## config.mk

```make
export PLATFORM = ihp-sg13g2
export DESIGN_NAME = obstacle_gen
export DESIGN_NICKNAME = d
export VERILOG_FILES = /design/src/rtl/obstacle_gen.sv
export SDC_FILE = /design/constraint.sdc
export NUM_CORES = 1
export LEC_CHECK = 0
export BUFFER_PORTS_ARGS = -buffer_cell sg13g2_buf_2
export CAP_MARGIN = 20
export CORE_ASPECT_RATIO = 0.9
export CORE_MARGIN = 17
export CORE_UTILIZATION = 50
export DETAILED_ROUTE_END_ITERATION = 6
export PLACE_DENSITY = 0.73
export SYNTH_ARGS = -nofsm -noshare
export SYNTH_HDL_FRONTEND = slang
export SYNTH_SLANG_ARGS = --single-unit
```

## constraint.sdc

```tcl
create_clock -name clk -period 1.83 [get_ports clk]
set_input_delay 0.2745 -clock clk [delete_from_list [all_inputs] [get_ports clk]]
set_output_delay 0.2745 -clock clk [all_outputs]
set_load 0.03 [all_outputs]
```

## src/rtl/obstacle_gen.sv

```systemverilog
// obstacle_gen: spawns, scrolls and retires up to ten rectangular obstacles
// for the side-scrolling game, feeding the game-logic stage.
//
// Ports:
//   clk         system clock
//   rst         synchronous active-high reset (priority over everything)
//   tick        one-cycle frame pulse; motion and spawning happen only here
//   gamemode    00 initial (clear), 01 in-game, 10 paused, 11 ended
//   obstacle_x  slot i at [20*i +: 20] = {x_left[9:0], x_right[9:0]}
//   obstacle_y  slot i at [18*i +: 18] = {y_top[8:0], y_bottom[8:0]}
//   active      bit i set while slot i holds a live obstacle
module obstacle_gen #(
    parameter int unsigned SCREEN_W = 640,
    parameter int unsigned SCREEN_H = 480,
    parameter int unsigned OBS_W    = 40,
    parameter int unsigned SPEED    = 2,
    parameter int unsigned MIN_H    = 40,
    parameter int unsigned MIN_GAP  = 4,
    parameter logic [15:0] SEED     = 16'hACE1
) (
    input  logic         clk,
    input  logic         rst,
    input  logic         tick,
    input  logic [1:0]   gamemode,
    output logic [199:0] obstacle_x,
    output logic [179:0] obstacle_y,
    output logic [9:0]   active
);

    localparam int          NumSlots = 10;
    localparam logic [1:0]  ModeInit = 2'b00;
    localparam logic [1:0]  ModeGame = 2'b01;
    localparam logic [15:0] LfsrMask = 16'hB400;
    localparam logic [9:0]  SpawnXl  = 10'(SCREEN_W);
    localparam logic [9:0]  SpawnXr  = 10'(SCREEN_W + OBS_W);
    localparam logic [9:0]  StepX    = 10'(SPEED);
    localparam logic [8:0]  FloorY   = 9'(SCREEN_H);
    localparam logic [8:0]  BaseH    = 9'(MIN_H);
    localparam logic [7:0]  BaseGap  = 8'(MIN_GAP);
    localparam logic [7:0]  GapMax   = 8'hFF;

    logic [9:0]          x_left_q   [NumSlots];
    logic [9:0]          x_left_d   [NumSlots];
    logic [9:0]          x_right_q  [NumSlots];
    logic [9:0]          x_right_d  [NumSlots];
    logic [8:0]          y_top_q    [NumSlots];
    logic [8:0]          y_top_d    [NumSlots];
    logic [8:0]          y_bottom_q [NumSlots];
    logic [8:0]          y_bottom_d [NumSlots];
    logic [NumSlots-1:0] active_q, active_d;
    logic [15:0]         lfsr_q, lfsr_d;
    logic [7:0]          gap_cnt_q, gap_cnt_d;
    logic [7:0]          gap_target_q, gap_target_d;

    logic [NumSlots-1:0] free_mask;
    logic [3:0]          spawn_slot;
    logic                spawn_en;
    logic [8:0]          spawn_h;

    // Spawn decision uses the free mask before this tick's retires, so a slot
    // freed on a tick can only be reused on a later tick.
    always_comb begin
        free_mask  = ~active_q;
        spawn_slot = '0;
        for (int i = NumSlots - 1; i >= 0; i--) begin
            if (free_mask[i]) begin
                spawn_slot = 4'(i);
            end
        end
        spawn_en = (gap_cnt_q >= gap_target_q) && (free_mask != '0);
        spawn_h  = BaseH + {2'b00, lfsr_q[6:0]};
    end

    always_comb begin
        // Galois LFSR, right shift, feedback from bit 0; free-running.
        lfsr_d       = {1'b0, lfsr_q[15:1]} ^ (lfsr_q[0] ? LfsrMask : 16'h0000);
        x_left_d     = x_left_q;
        x_right_d    = x_right_q;
        y_top_d      = y_top_q;
        y_bottom_d   = y_bottom_q;
        active_d     = active_q;
        gap_cnt_d    = gap_cnt_q;
        gap_target_d = gap_target_q;

        if (gamemode == ModeInit) begin
            for (int i = 0; i < NumSlots; i++) begin
                x_left_d[i]   = '0;
                x_right_d[i]  = '0;
                y_top_d[i]    = '0;
                y_bottom_d[i] = '0;
            end
            active_d     = '0;
            gap_cnt_d    = '0;
            gap_target_d = BaseGap;
        end else if ((gamemode == ModeGame) && tick) begin
            for (int i = 0; i < NumSlots; i++) begin
                if (active_q[i]) begin
                    if (x_right_q[i] <= StepX) begin
                        active_d[i]   = 1'b0;
                        x_left_d[i]   = '0;
                        x_right_d[i]  = '0;
                        y_top_d[i]    = '0;
                        y_bottom_d[i] = '0;
                    end else begin
                        // Left edge clamps at zero while the right edge keeps going.
                        x_left_d[i]  = (x_left_q[i] > StepX) ? (x_left_q[i] - StepX) : '0;
                        x_right_d[i] = x_right_q[i] - StepX;
                    end
                end
            end

            if (spawn_en) begin
                active_d[spawn_slot]  = 1'b1;
                x_left_d[spawn_slot]  = SpawnXl;
                x_right_d[spawn_slot] = SpawnXr;
                if (lfsr_q[15]) begin
                    y_top_d[spawn_slot]    = FloorY - spawn_h;
                    y_bottom_d[spawn_slot] = FloorY;
                end else begin
                    y_top_d[spawn_slot]    = '0;
                    y_bottom_d[spawn_slot] = spawn_h;
                end
                gap_cnt_d    = '0;
                gap_target_d = BaseGap + {2'b00, lfsr_q[13:8]};
            end else if (gap_cnt_q != GapMax) begin
                gap_cnt_d = gap_cnt_q + 8'd1;
            end
        end
    end

    always_ff @(posedge clk) begin
        if (rst) begin
            for (int i = 0; i < NumSlots; i++) begin
                x_left_q[i]   <= '0;
                x_right_q[i]  <= '0;
                y_top_q[i]    <= '0;
                y_bottom_q[i] <= '0;
            end
            active_q     <= '0;
            lfsr_q       <= SEED;
            gap_cnt_q    <= '0;
            gap_target_q <= BaseGap;
        end else begin
            for (int i = 0; i < NumSlots; i++) begin
                x_left_q[i]   <= x_left_d[i];
                x_right_q[i]  <= x_right_d[i];
                y_top_q[i]    <= y_top_d[i];
                y_bottom_q[i] <= y_bottom_d[i];
            end
            active_q     <= active_d;
            lfsr_q       <= lfsr_d;
            gap_cnt_q    <= gap_cnt_d;
            gap_target_q <= gap_target_d;
        end
    end

    // Outputs come straight from registers; inactive slots read as zero.
    always_comb begin
        obstacle_x = '0;
        obstacle_y = '0;
        for (int i = 0; i < NumSlots; i++) begin
            if (active_q[i]) begin
                obstacle_x[20*i +: 20] = {x_left_q[i], x_right_q[i]};
                obstacle_y[18*i +: 18] = {y_top_q[i], y_bottom_q[i]};
            end
        end
        active = active_q;
    end

endmodule

```

# --- Word-level counts from Yosys, hierarchy flattened ---
# Index checks and enable logic that the tools add are counted.
classes:
  n_addsub: 24
  n_mul: 0
  div: 0
  n_lt_le_gt_ge: 25
  n_eq_ne: 2
  n_shift: 0
  n_mux: 258
  bitwise_logic: 15
  reduce_logical: 10
op_table:
  columns: ["operator", "count"]
  rows:
  - ["10-bit two-way mux", 92]
  - ["9-bit two-way mux", 81]
  - ["90-bit two-way mux", 4]
  - ["100-bit two-way mux", 2]
  - ["20-bit two-way mux", 10]
  - ["10-bit by 2-bit subtractor with 10-bit output, second input constant", 20]
  - ["90-bit bitwise mux", 2]
  - ["18-bit two-way mux", 10]
  - ["10-bit by 2-bit > comparator with 1-bit output, second input constant", 10]
  - ["10-bit by 2-bit <= comparator with 1-bit output, second input constant", 10]
  - ["90-bit AND", 1]
  - ["90-bit inverter", 1]
  - ["80-bit AND", 1]
  - ["80-bit inverter", 1]
  - ["40-bit bitwise OR", 2]
  - ["60-bit AND", 1]
  - ["60-bit inverter", 1]
  - ["50-bit AND", 1]
  - ["50-bit inverter", 1]
  - ["1-bit two-way mux", 41]
  - ["10-bit demux with 4-bit select", 1]
  - ["4-bit two-way mux", 10]
  - ["9-bit demux with 4-bit select", 1]
  - ["20-bit bitwise OR", 1]
  - ["other kinds (24)", 29]
totals:
  regBits: 422
  latch_bits: 0
  mem_bits_rw: 0
  rom_bits: 0
  in_bits: 5
  mem_count: 0

# --- Longest topological paths before layout ---
# Gate-level depths: netlist of run 1.
logic_depth:
  depth_word: 20
  depth_mapped: 12
  ltp_nobuf: 7

# --- Worst setup path after synthesis of run 1 ---
# Ideal clock, no wire load.
synth_timing:
  path_kind: "flip-flop to flip-flop"
  from: "register active_q[9] (netlist: active[9])"
  to: "register y_top_q[10] (netlist bit)"
  setup_time_ns: 0.117
  arrival_ns: 1.417
  required_ns: 1.713
  path_slack_ns: 0.297
  stages_incl_launch_ff: 9
  n_path_buf: 2
  period_less_slack_ns: 1.533
  path_cell_list: "dfrbpq_1 -> buf_16 -> nand2b_2 -> a221oi_1 -> o21ai_1 -> and3_1 -> a221oi_1 -> buf_8 -> a21o_1"
synth_via:
  elab_chain_cells: 20
  elab_cells_between_ends: 24
  cone_classes: "order compare: 2; mux: 15; bitwise: 4; reduce/logical: 3"
synth_rtl:
  columns: ["element", "line", "text"]
  rows:
  - ["start, declared", "50", "logic [NumSlots-1:0] active_q, active_d;"]
  - ["start signal, assigned", "150", "active_q <= active_d;"]
  - ["10-bit inverter (*)", "63", "free_mask = ~active_q;"]
  - ["4-bit two-way mux (10 in a row)", "66", "if (free_mask[i]) begin"]
  - ["4-bit inverter with 5-bit output (not written as such)", "117, 120", null]
  - ["5-bit >= comparator (not written as such) or 5-bit by 1-bit < comparator with 1-bit output (tied branches)", "117, 120", null]
  - ["1-bit logical AND (not written as such)", "117, 120", null]
  - ["9-bit two-way mux (not written as such)", "117, 120", null]
  - ["9-bit demux with 4-bit select", "117, 120", null]
  - ["90-bit inverter (no line)", null, null]
  - ["90-bit AND (no line)", null, null]
  - ["90-bit two-way mux", "116", "if (lfsr_q[15]) begin"]
  - ["90-bit two-way mux (*)", "112", "if (spawn_en) begin"]
  - ["end signal, assigned by index", "147", "y_top_q[i] <= y_top_d[i];"]
  - ["end, declared", "46", "logic [8:0] y_top_q [NumSlots];"]
# Mark *: on every way between the ends. The rest lies on a longest branch, timed or not.
# A chain may end at the register's enable or synchronous reset.

# --- Final worst setup path of run 1 ---
layout_timing:
  from: "register gap_cnt_q[4]"
  to: "register y_top_q[30] (netlist bit)"
layout_via:
  elab_chain_cells: 3
layout_rtl:
  columns: ["element", "line", "text"]
  rows:
  - ["start, declared", "52", "logic [7:0] gap_cnt_q, gap_cnt_d;"]
  - ["start signal, assigned", "152", "gap_cnt_q <= gap_cnt_d;"]
  - ["8-bit >= comparator", "70", "spawn_en = (gap_cnt_q >= gap_target_q) && (free_mask != '0);"]
  - ["1-bit logical AND", "70", null]
  - ["90-bit two-way mux", "112", null]
# No other way between the ends.

==> results of run 1 <==
## layout by cell type, fill, tap and decap left out, types with 21 or more instances in the layout
cell,netlist,layout
nand4_1,32,32
or2_1,27,27
dfrbpq_1,421,419
inv_1,52,52
nor2_1,180,180
nor2b_1,48,48
a21oi_1,163,163
buf_1,257,211
a22oi_1,36,36
and2_1,440,440
nand3_1,138,138
o21ai_1,344,344
nor3_1,66,66
nor4_1,30,30
nand2_1,289,283
nand2b_1,54,53
buf_2,96,478
buf_16,1,65
tiehi,1,421
nand2_2,18,24
buf_4,27,21
a21o_1,55,55
## worst min-delay path by stage
stage	slack, ns	cells past startpoint	startpoint	endpoint
after floorplan	0.26	1	lfsr_q[9]$_SDFF_PP0_	lfsr_q[8]$_SDFF_PP0_
after global placement	0.26	1	lfsr_q[9]$_SDFF_PP0_	lfsr_q[8]$_SDFF_PP0_
after detailed placement	0.27	1	lfsr_q[9]$_SDFF_PP0_	lfsr_q[8]$_SDFF_PP0_
after CTS	0.12	2	rst	lfsr_q[14]$_SDFF_PP0_
after global routing	0.11	2	rst	lfsr_q[14]$_SDFF_PP0_
final	0.17	2	rst	lfsr_q[14]$_SDFF_PP0_
## metal layers
layer,routed length [µm],track usage,share of wire
Metal5,8,0,0.000074
Metal3,51000,0.216,0.47
Metal4,4860,0.00387,0.045
Metal2,52800,0.299,0.49
## metrics by stage
step | cell area [µm²] | util | hold slack (ns) | power [W]
after floorplan | 46200 | - | 0.257 | 0.0129
after global routing | 52300 | 0.613 | 0.112 | 0.0214
after detailed placement | 49100 | 0.575 | 0.273 | 0.0131
final | 52300 | 0.613 | 0.172 | 0.0210
after global placement | 49100 | 0.575 | 0.264 | 0.0131
after CTS | 52100 | 0.611 | 0.119 | 0.0210
## Yosys cell counts (18+ instances only)
| library cell | n | area (µm²) |
|---|---|---|
| and2_1 | 440 | 3990 |
| dfrbpq_1 | 421 | 20600 |
| o21ai_1 | 344 | 3120 |
| nand2_1 | 289 | 2100 |
| buf_1 | 257 | 1870 |
| nor2_1 | 180 | 1310 |
| a21oi_1 | 163 | 1480 |
| nand3_1 | 138 | 1250 |
| buf_2 | 96 | 871 |
| nor3_1 | 66 | 599 |
| a21o_1 | 55 | 699 |
| nand2b_1 | 54 | 490 |
| inv_1 | 52 | 283 |
| nor2b_1 | 48 | 435 |
| a22oi_1 | 36 | 391 |
| nand4_1 | 32 | 348 |
| nor4_1 | 30 | 327 |
| buf_4 | 27 | 392 |
| or2_1 | 27 | 245 |
| a221oi_1 | 20 | 290 |
| xnor2_1 | 20 | 290 |
| nand2_2 | 18 | 196 |
## power breakdown
part / switching, W / internal, W / total (W)
Clock: 0.00273 / 0.00520 / 0.00793
Sequential: 0.0000217 / 0.0125 / 0.0125
Combinational: 0.000394 / 0.000134 / 0.000529
Total: 0.00315 / 0.0178 / 0.0210
## kinds of logic after synthesis
family,Yosys count
compound gates,620
xor+xnor,35
buf+inv,446
flops,421
mux,5
other cells,1
simple gates,1387
## state kept, by name, summed over array words and instances, names as in the netlist
name / cells
x_left_q: 100
lfsr_q: 16
y_bottom_q: 90
active: 10
gap_target_q: 7
y_top_q: 90
gap_cnt_q: 8
x_right_q: 100
## cell type report
| class | instances | area share |
|---|---|---|
| Tie cell | 421 | 0.0584 |
| Multi-Input combinational cell | 2047 | 0.360 |
| Inverter | 56 | 0.00603 |
| Timing Repair Buffer | 725 | 0.125 |
| Sequential cell | 421 | 0.394 |
| Clock buffer | 66 | 0.0568 |
## repair_timing
item | 4_1_cts | 5_1_grt
setup buffers | 0 | 11
setup endpoints to repair | 123 | 248
gates resized for setup | 26 | 35
pin swaps | 0 | 4
## worst max-delay path, cell delays in order, from the launching register on
cell and delay [ns]:
dfrbpq_1 0.23, inv_1 0.07, a22oi_1 0.08, nand4_1 0.13, o21ai_1 0.14, buf_2 0.15
buf_2 0.14, buf_1 0.14, nand2_2 0.10, buf_4 0.14, buf_2 0.13, o21ai_1 0.10
==> flow_summary.toml, run 1 <==
[critical_path]
timing.reg2reg.setup_slack_ns = 0.12
worstReg2RegStart = "gap_cnt_q[4]$_SDFFE_PP0P_"
critPathRequiredTime_ns = 1.98
cp-end-kind = "flop"
worst_setup_path_endpoint = "y_top_q[30]$_SDFFE_PP0P_"
worstSetupPathType = "reg2reg"
crit_fanout = 8
rr_worst_depth = 11
critPathArrivalTime_ns = 1.86
rr_endpoint = "y_top_q[30]$_SDFFE_PP0P_"
start_kind = "flop"
worstSetupStartpoint = "gap_cnt_q[4]$_SDFFE_PP0P_"

[die]
tapCellCount = 0
start_util = 0.506
io_pins = 395
core_area_um2 = 85300
dieArea_um2 = 107000
die-height_um = 313
num_rows = 73
die_w_um = 344

[yosys]
synth.yosys.seq_area_share = 0.478
synthCells = 2915
netlist_area_um2 = 43100
post_synth.cell_area_avg_um2 = 14.8
synth.mux.area_fraction = 0.00210
number_of_storage_elements_in_the_synthesis_netlist = 421
synth.yosys.warnings = 1
xor_xnor_portion_of_the_synthesized_cell_area = 0.0118
synth_compound_gate_area_share = 0.139
synth_comb_area_leader = "simple AND/OR/NAND/NOR gates"
ys_types = 39
synth-simple-area-share = 0.283
synth-main-ff-cell = "dfrbpq_1"

[cts]
clkTransAtPathRegs_ns = 0.03
htree_levels = 3
cts_inserted_buffers = 62
sinks_on_the_clock_net = 421
ctsHoldBuffers = 0
later_pin_clock_latency_in_the_skew_report_ns = 0.29
tritoncts_clock_tree = "done"
clock_tree.buffer_depth = 3
cts_root_buf = "buf_16"

[detailed_routing]
avgRoutedWirePerCell_um = 29.1
via_per_inst = 5.96
wl_um = 109000
via_count = 22281
detail-route-antenna-nets = 0
first_pass_iters = 5
drc = 0
detail_route.iter0.violations = 1538

[sta]
final.setup_skew_ns = 0.00974
finalCriticalPeriod_ns = 1.71
worst_pin_slew_ns = 0.472
hold_violations = 0
final_report_max_slew_violation_count = 0
period_share = 0.935
slew_headroom = 0.812
setup_total_negative_slack_ns = 0
setup_viol_count_final = 0
rsz0062_at_grt = "true"
setup_ws_ns = 0.119
fmaxAchievable_mhz = 585
max_fanout_violation_count = 0

[grt]
grt-ovfl-total = 0
grt_antenna_before_repair = 1
grt_use_total = 0.128
grt_pass1_wl_um = 163000
first_global_vias = 22316
grt_max_degree = 9

[place]
port-buffer-count = 394
post-place-cells = 3659
gp_routability_congestion = 0.569
pre_cts_ws_ns = 0.0243
post-dp-hpwl_um = 87500

[run]
max_cap_viol_count = 0

[final_layout]
antenna_diodes = 0
finalNetCount = 3739
layout.cells.non_filler = 3736
footprint_of_the_multi_input_gates_um2 = 18800
final.fill_count = 4550
area.sequential_um2 = 20600
post_route_cells_drive_above_1_share = 0.166
syn_to_final_growth_pct = 21.3

[power_and_ir_drop]
powerDensity_nw_per_um2 = 401
vdd.ir_drop.worst_mv = 23.6
cellLeakagePower_nw = 2360

[status]
run_status = "complete, no violations"

[worst_hold_path]
min_path_type = "in2reg"
(Power assumes the default switching activity.)
==> run 2: changes to the inputs <==
Settings changed: ABC_CLOCK_PERIOD_IN_PS set to 1800.
Clock period 1.83 ns to 1.8 ns, I/O delays scaled along.
==> flow_summary.toml, run 2 (synthesis gave the netlist of run 1 again) <==
[die]
die_w_um = 344
core_area_um2 = 85300
start_util = 0.506
dieArea_um2 = 107000
tapCellCount = 0
io_pins = 395
num_rows = 73
die-height_um = 313

[final_layout]
syn_to_final_growth_pct = 21.6
most-common-layout-cells = "491 x buf_2, 440 x and2_1, 421 x tiehi"
largest_registers = "x_left_q (100), x_right_q (100)"
final.fill_count = 4509
post_route_cells_drive_above_1_share = 0.171
finalNetCount = 3750
antenna_diodes = 0
most_common_cell_after_layout_fill_and_taps_aside = "buf_2"
finish.utilization = 0.615

[grt]
grt_use_total = 0.128
grt_antenna_before_repair = 0
first_global_vias = 22222
grt-ovfl-total = 0
grt_pass1_wl_um = 162000
grt_max_degree = 9

[detailed_routing]
avgRoutedWirePerCell_um = 29.2
via_count = 22098
first_pass_iters = 4
drc = 0
detail-route-antenna-nets = 0
wl_um = 109000
detail_route.iter0.violations = 1418
via_per_inst = 5.90

[cts]
clock_tree.buffer_depth = 3
cts_inserted_buffers = 62
ctsHoldBuffers = 0
cts_root_buf = "buf_16"
tritoncts_clock_tree = "done"
later_pin_clock_latency_in_the_skew_report_ns = 0.29
clkTransAtPathRegs_ns = 0.02
sinks_on_the_clock_net = 421
htree_levels = 3

[critical_path]
critical_path.cell_chain = "inv_1 -> a22oi_1 -> nand4_1 -> o21ai_1 -> buf_4 -> buf_2 -> nand2_1 -> buf_4 -> o21ai_1"
critPathRequiredTime_ns = 1.94
worst_path_max_delay_cell = "nand2_1"
worstSetupPathType = "reg2reg"
worst_path_largest_cell_delay_ns = 0.25
critPathArrivalTime_ns = 1.87
cp-end-kind = "flop"
crit_fanout = 7
start_kind = "flop"

[sta]
fmaxAchievable_mhz = 581
hold_violations = 0
max_fanout_violation_count = 0
final.setup_skew_ns = 0.0101
finalCriticalPeriod_ns = 1.72
setup_viol_count_final = 0
hold-worst-slack_ns = 0.185
worst_pin_slew_ns = 0.399
slew_headroom = 0.841
final_report_max_slew_violation_count = 0
rsz0062_at_grt = "true"
period_share = 0.956

[place]
port-buffer-count = 394
post-dp-hpwl_um = 87700
gp_routability_congestion = 0.568

[status]
run_status = "complete, no violations"

[power_and_ir_drop]
cellLeakagePower_nw = 2360
vdd.ir_drop.worst_mv = 15.3
powerDensity_nw_per_um2 = 407
power.switching_fraction = 0.152
comb_power_share = 0.025
p_int_w = 0.0181
switching_power_w = 0.00325
clockPowerShare = 0.380
share_seq_of_total_power = 0.595

[worst_hold_path]
min_path_type = "in2reg"

[run]
max_cap_viol_count = 0
## run 2: area by class of cell
class	count	area, µm²	share of cell area
sequential	421	20600	0.393
multi-input combinational	2047	18800	0.359
timing repair buffer	736	6640	0.127
tie	421	3060	0.0583
clock buffer	66	2970	0.0567
inverter	56	316	0.00602
## run 2: repair_timing
action                                  in CTS  in global routing
setup buffers                                0                 10
pin swaps                                    1                  5
resized for setup                           27                 46
endpoints found under the setup margin      89                195
## run 2: final timing paths
check                                                from  depth (start not counted)  slack (ns)                        to
worst min register to register       lfsr_q[9]$_SDFF_PP0_                          1        0.28      lfsr_q[8]$_SDFF_PP0_
worst max register to register  gap_cnt_q[4]$_SDFFE_PP0P_                          9        0.08  y_top_q[33]$_SDFFE_PP0P_
worst max-delay path            gap_cnt_q[4]$_SDFFE_PP0P_                          9        0.08  y_top_q[33]$_SDFFE_PP0P_
worst min-delay path                                  rst                          2        0.19      lfsr_q[8]$_SDFF_PP0_
## run 2: power groups by stage
stage	Clock, W	Sequential, W	Combinational [W]
final	0.00811	0.0127	0.000539
after global routing	0.00848	0.0127	0.000597
after CTS	0.00814	0.0127	0.000509
after detailed placement	0	0.0128	0.000507
after global placement	0	0.0128	0.000502
after floorplan	0	0.0128	0.000357
## run 2: routing by layer
layer   GRT usage  vias up  wire length, µm
Metal4    0.00676        8             4630
Metal2      0.295    10203            53700
Metal5          0        -               43
Metal3      0.217      721            51000
Metal1          -    11166                -
## run 2: critical path: cells and delay by family (launching register included)
family | cells | cell delay (ns)
buffers and inverters | 4 | 0.56
flip-flops | 1 | 0.23
AO/OA/AOI/OAI | 3 | 0.41
AND/OR/NAND/NOR | 2 | 0.38
## run 2: metrics by stage
stage	setup WS, ns	area, µm²	instances	setup TNS (ns)	power, W
finish	0.0784	52400	3747	0	0.0214
detailed placement	-0.00498	49200	3671	-0.00498	0.0133
global placement	0.0761	49200	3671	0	0.0133
floorplan	0.267	46200	3335	0	0.0132
CTS	0.000258	52200	3737	0	0.0214
global route	-0.0254	52400	3747	-0.331	0.0218
==> run 3: changes to the inputs <==
Settings changed: ABC_CLOCK_PERIOD_IN_PS 1800 to 2000, CORE_MARGIN 17 to 30.
Clock period 1.8 ns to 2 ns, I/O delays scaled along.
==> flow_summary.toml, run 3 (synthesis gave the netlist of run 1 again) <==
[critical_path]
worstSetupPathType = "reg2reg"
critPathRequiredTime_ns = 2.15
critical_path.cell_chain = "inv_1 -> a22oi_1 -> nand4_1 -> o21ai_1 -> buf_1 -> buf_1 -> nand3_1 -> buf_1 -> buf_1 -> o21ai_1"
crit_cells = 10
cp-end-kind = "flop"
worst_path_max_delay_cell = "dfrbpq_1"
start_kind = "flop"
rr_worst_depth = 10
cp_num_buf_inv = 5
critPathArrivalTime_ns = 2.05
worstReg2RegStart = "gap_cnt_q[4]$_SDFFE_PP0P_"
worstSetupStartpoint = "gap_cnt_q[4]$_SDFFE_PP0P_"
timing.reg2reg.setup_slack_ns = 0.1
crit_fanout = 8
rr_endpoint = "y_top_q[3]$_SDFFE_PP0P_"
worst_setup_path_endpoint = "y_top_q[3]$_SDFFE_PP0P_"
worst_path_largest_cell_delay_ns = 0.23
delay_heaviest_family_cp = "buffers and inverters"
critical-path-top-cell-by-count = "buf_1"

[cts]
ctsHoldBuffers = 0
clkTransAtPathRegs_ns = 0.03
sinks_on_the_clock_net = 421
clock_tree.buffer_depth = 3
htree_levels = 3
cts_inserted_buffers = 62
tritoncts_clock_tree = "done"
later_pin_clock_latency_in_the_skew_report_ns = 0.29
cts_root_buf = "buf_16"

[detailed_routing]
detail-route-antenna-nets = 0
first_pass_iters = 5
via_per_inst = 6.08
detail_route.iter0.violations = 1629
avgRoutedWirePerCell_um = 31.0
wl_um = 115000
drc = 0
via_count = 22588

[status]
run_status = "complete, no violations"

[place]
post-dp-hpwl_um = 93300
port-buffer-count = 394
post-place-cells = 3637
gp_routability_congestion = 0.535
post_dp_cell_area_um2 = 48700

[die]
start_util = 0.506
die_w_um = 370
die-height_um = 339
core_area_um2 = 85300
dieArea_um2 = 125000
num_rows = 73
tapCellCount = 0
io_pins = 395

[sta]
rsz0062_at_grt = "false"
final.setup_skew_ns = 0.00948
worst_pin_slew_ns = 0.473
slew_headroom = 0.811
final_report_max_slew_violation_count = 0
max_fanout_violation_count = 0
setup_viol_count_final = 0
hold_violations = 0
fmaxAchievable_mhz = 525
finalCriticalPeriod_ns = 1.90
period_share = 0.952

[grt]
grt_antenna_before_repair = 0
first_global_vias = 21912
grt_pass1_wl_um = 169000
grt-ovfl-total = 0
grt_use_total = 0.115
grt_max_degree = 9

[final_layout]
most-common-layout-cells = "457 x buf_2, 440 x and2_1, 421 x tiehi"
final.fill_count = 4571
most_common_cell_after_layout_fill_and_taps_aside = "buf_2"
antenna_diodes = 0
syn_to_final_growth_pct = 20.4
footprint_of_the_multi_input_gates_um2 = 18800
area.sequential_um2 = 20600
post_route_cells_drive_above_1_share = 0.157
post-route-cell-area_um2 = 51900
largest_registers = "x_left_q (100), x_right_q (100)"
layout.cells.non_filler = 3716
finalNetCount = 3719

[run]
max_cap_viol_count = 0

[power_and_ir_drop]
cellLeakagePower_nw = 2370
vdd.ir_drop.worst_mv = 11.1
final_total_pwr_w = 0.0192
powerDensity_nw_per_um2 = 370

[worst_hold_path]
hold-path-cell-count = 2
min_path_type = "in2reg"
run 3: how the worst min path moves through the flow:
stage | slack (ns) | start | endpoint
6_report | 0.25 | rst | lfsr_q[14]$_SDFF_PP0_
5_1_grt | 0.18 | rst | lfsr_q[14]$_SDFF_PP0_
4_1_cts | 0.19 | rst | lfsr_q[14]$_SDFF_PP0_
3_5_place_dp | 0.27 | lfsr_q[9]$_SDFF_PP0_ | lfsr_q[8]$_SDFF_PP0_
3_3_place_gp | 0.27 | lfsr_q[9]$_SDFF_PP0_ | lfsr_q[8]$_SDFF_PP0_
2_1_floorplan | 0.26 | lfsr_q[9]$_SDFF_PP0_ | lfsr_q[8]$_SDFF_PP0_
run 3: timing repair:
item                       4_1_cts  5_1_grt
setup buffers                    5        8
cloned                           0        0
setup endpoints to repair       54      191
gates resized for setup         16       23
pin swaps                        1        5
run 3: power by group:
group	switching, W	internal (W)	total, W
Clock	0.00254	0.00476	0.00730
Sequential	0.0000224	0.0114	0.0114
Combinational	0.000357	0.000107	0.000464
Total	0.00292	0.0163	0.0192
run 3: area by class of cell:
| cell class | count | share of cell area |
|---|---|---|
| Inverter | 56 | 0.00608 |
| Tie cell | 421 | 0.0588 |
| Clock buffer | 66 | 0.0572 |
| Sequential cell | 421 | 0.397 |
| Timing Repair Buffer | 705 | 0.118 |
| Multi-Input combinational cell | 2047 | 0.362 |
run 3: through the flow:
stage	util	hold WS (ns)	setup WS (ns)	TNS, ns
floorplan	-	0.257	0.467	0
global placement	0.571	0.270	0.0483	0
detailed placement	0.571	0.272	-0.0715	-0.304
CTS	0.607	0.193	0.00943	0
global route	0.609	0.182	0.00127	0
finish	0.609	0.249	0.0960	0
run 3: routing by layer:
layer / global-route usage / wire (µm) / vias to the layer above
Metal5: 0 / 13 / -
Metal4: 0.00514 / 6490 / 7
Metal3: 0.170 / 46500 / 908
Metal2: 0.299 / 62100 / 10559
Metal1: - / - / 11114
run 3: worst register-to-register path: stages, from the launching register on:
cell	delay, ns
dfrbpq_1	0.23
inv_1	0.07
a22oi_1	0.08
nand4_1	0.15
o21ai_1	0.23
buf_1	0.15
buf_1	0.18
nand3_1	0.15
buf_1	0.18
buf_1	0.18
o21ai_1	0.15
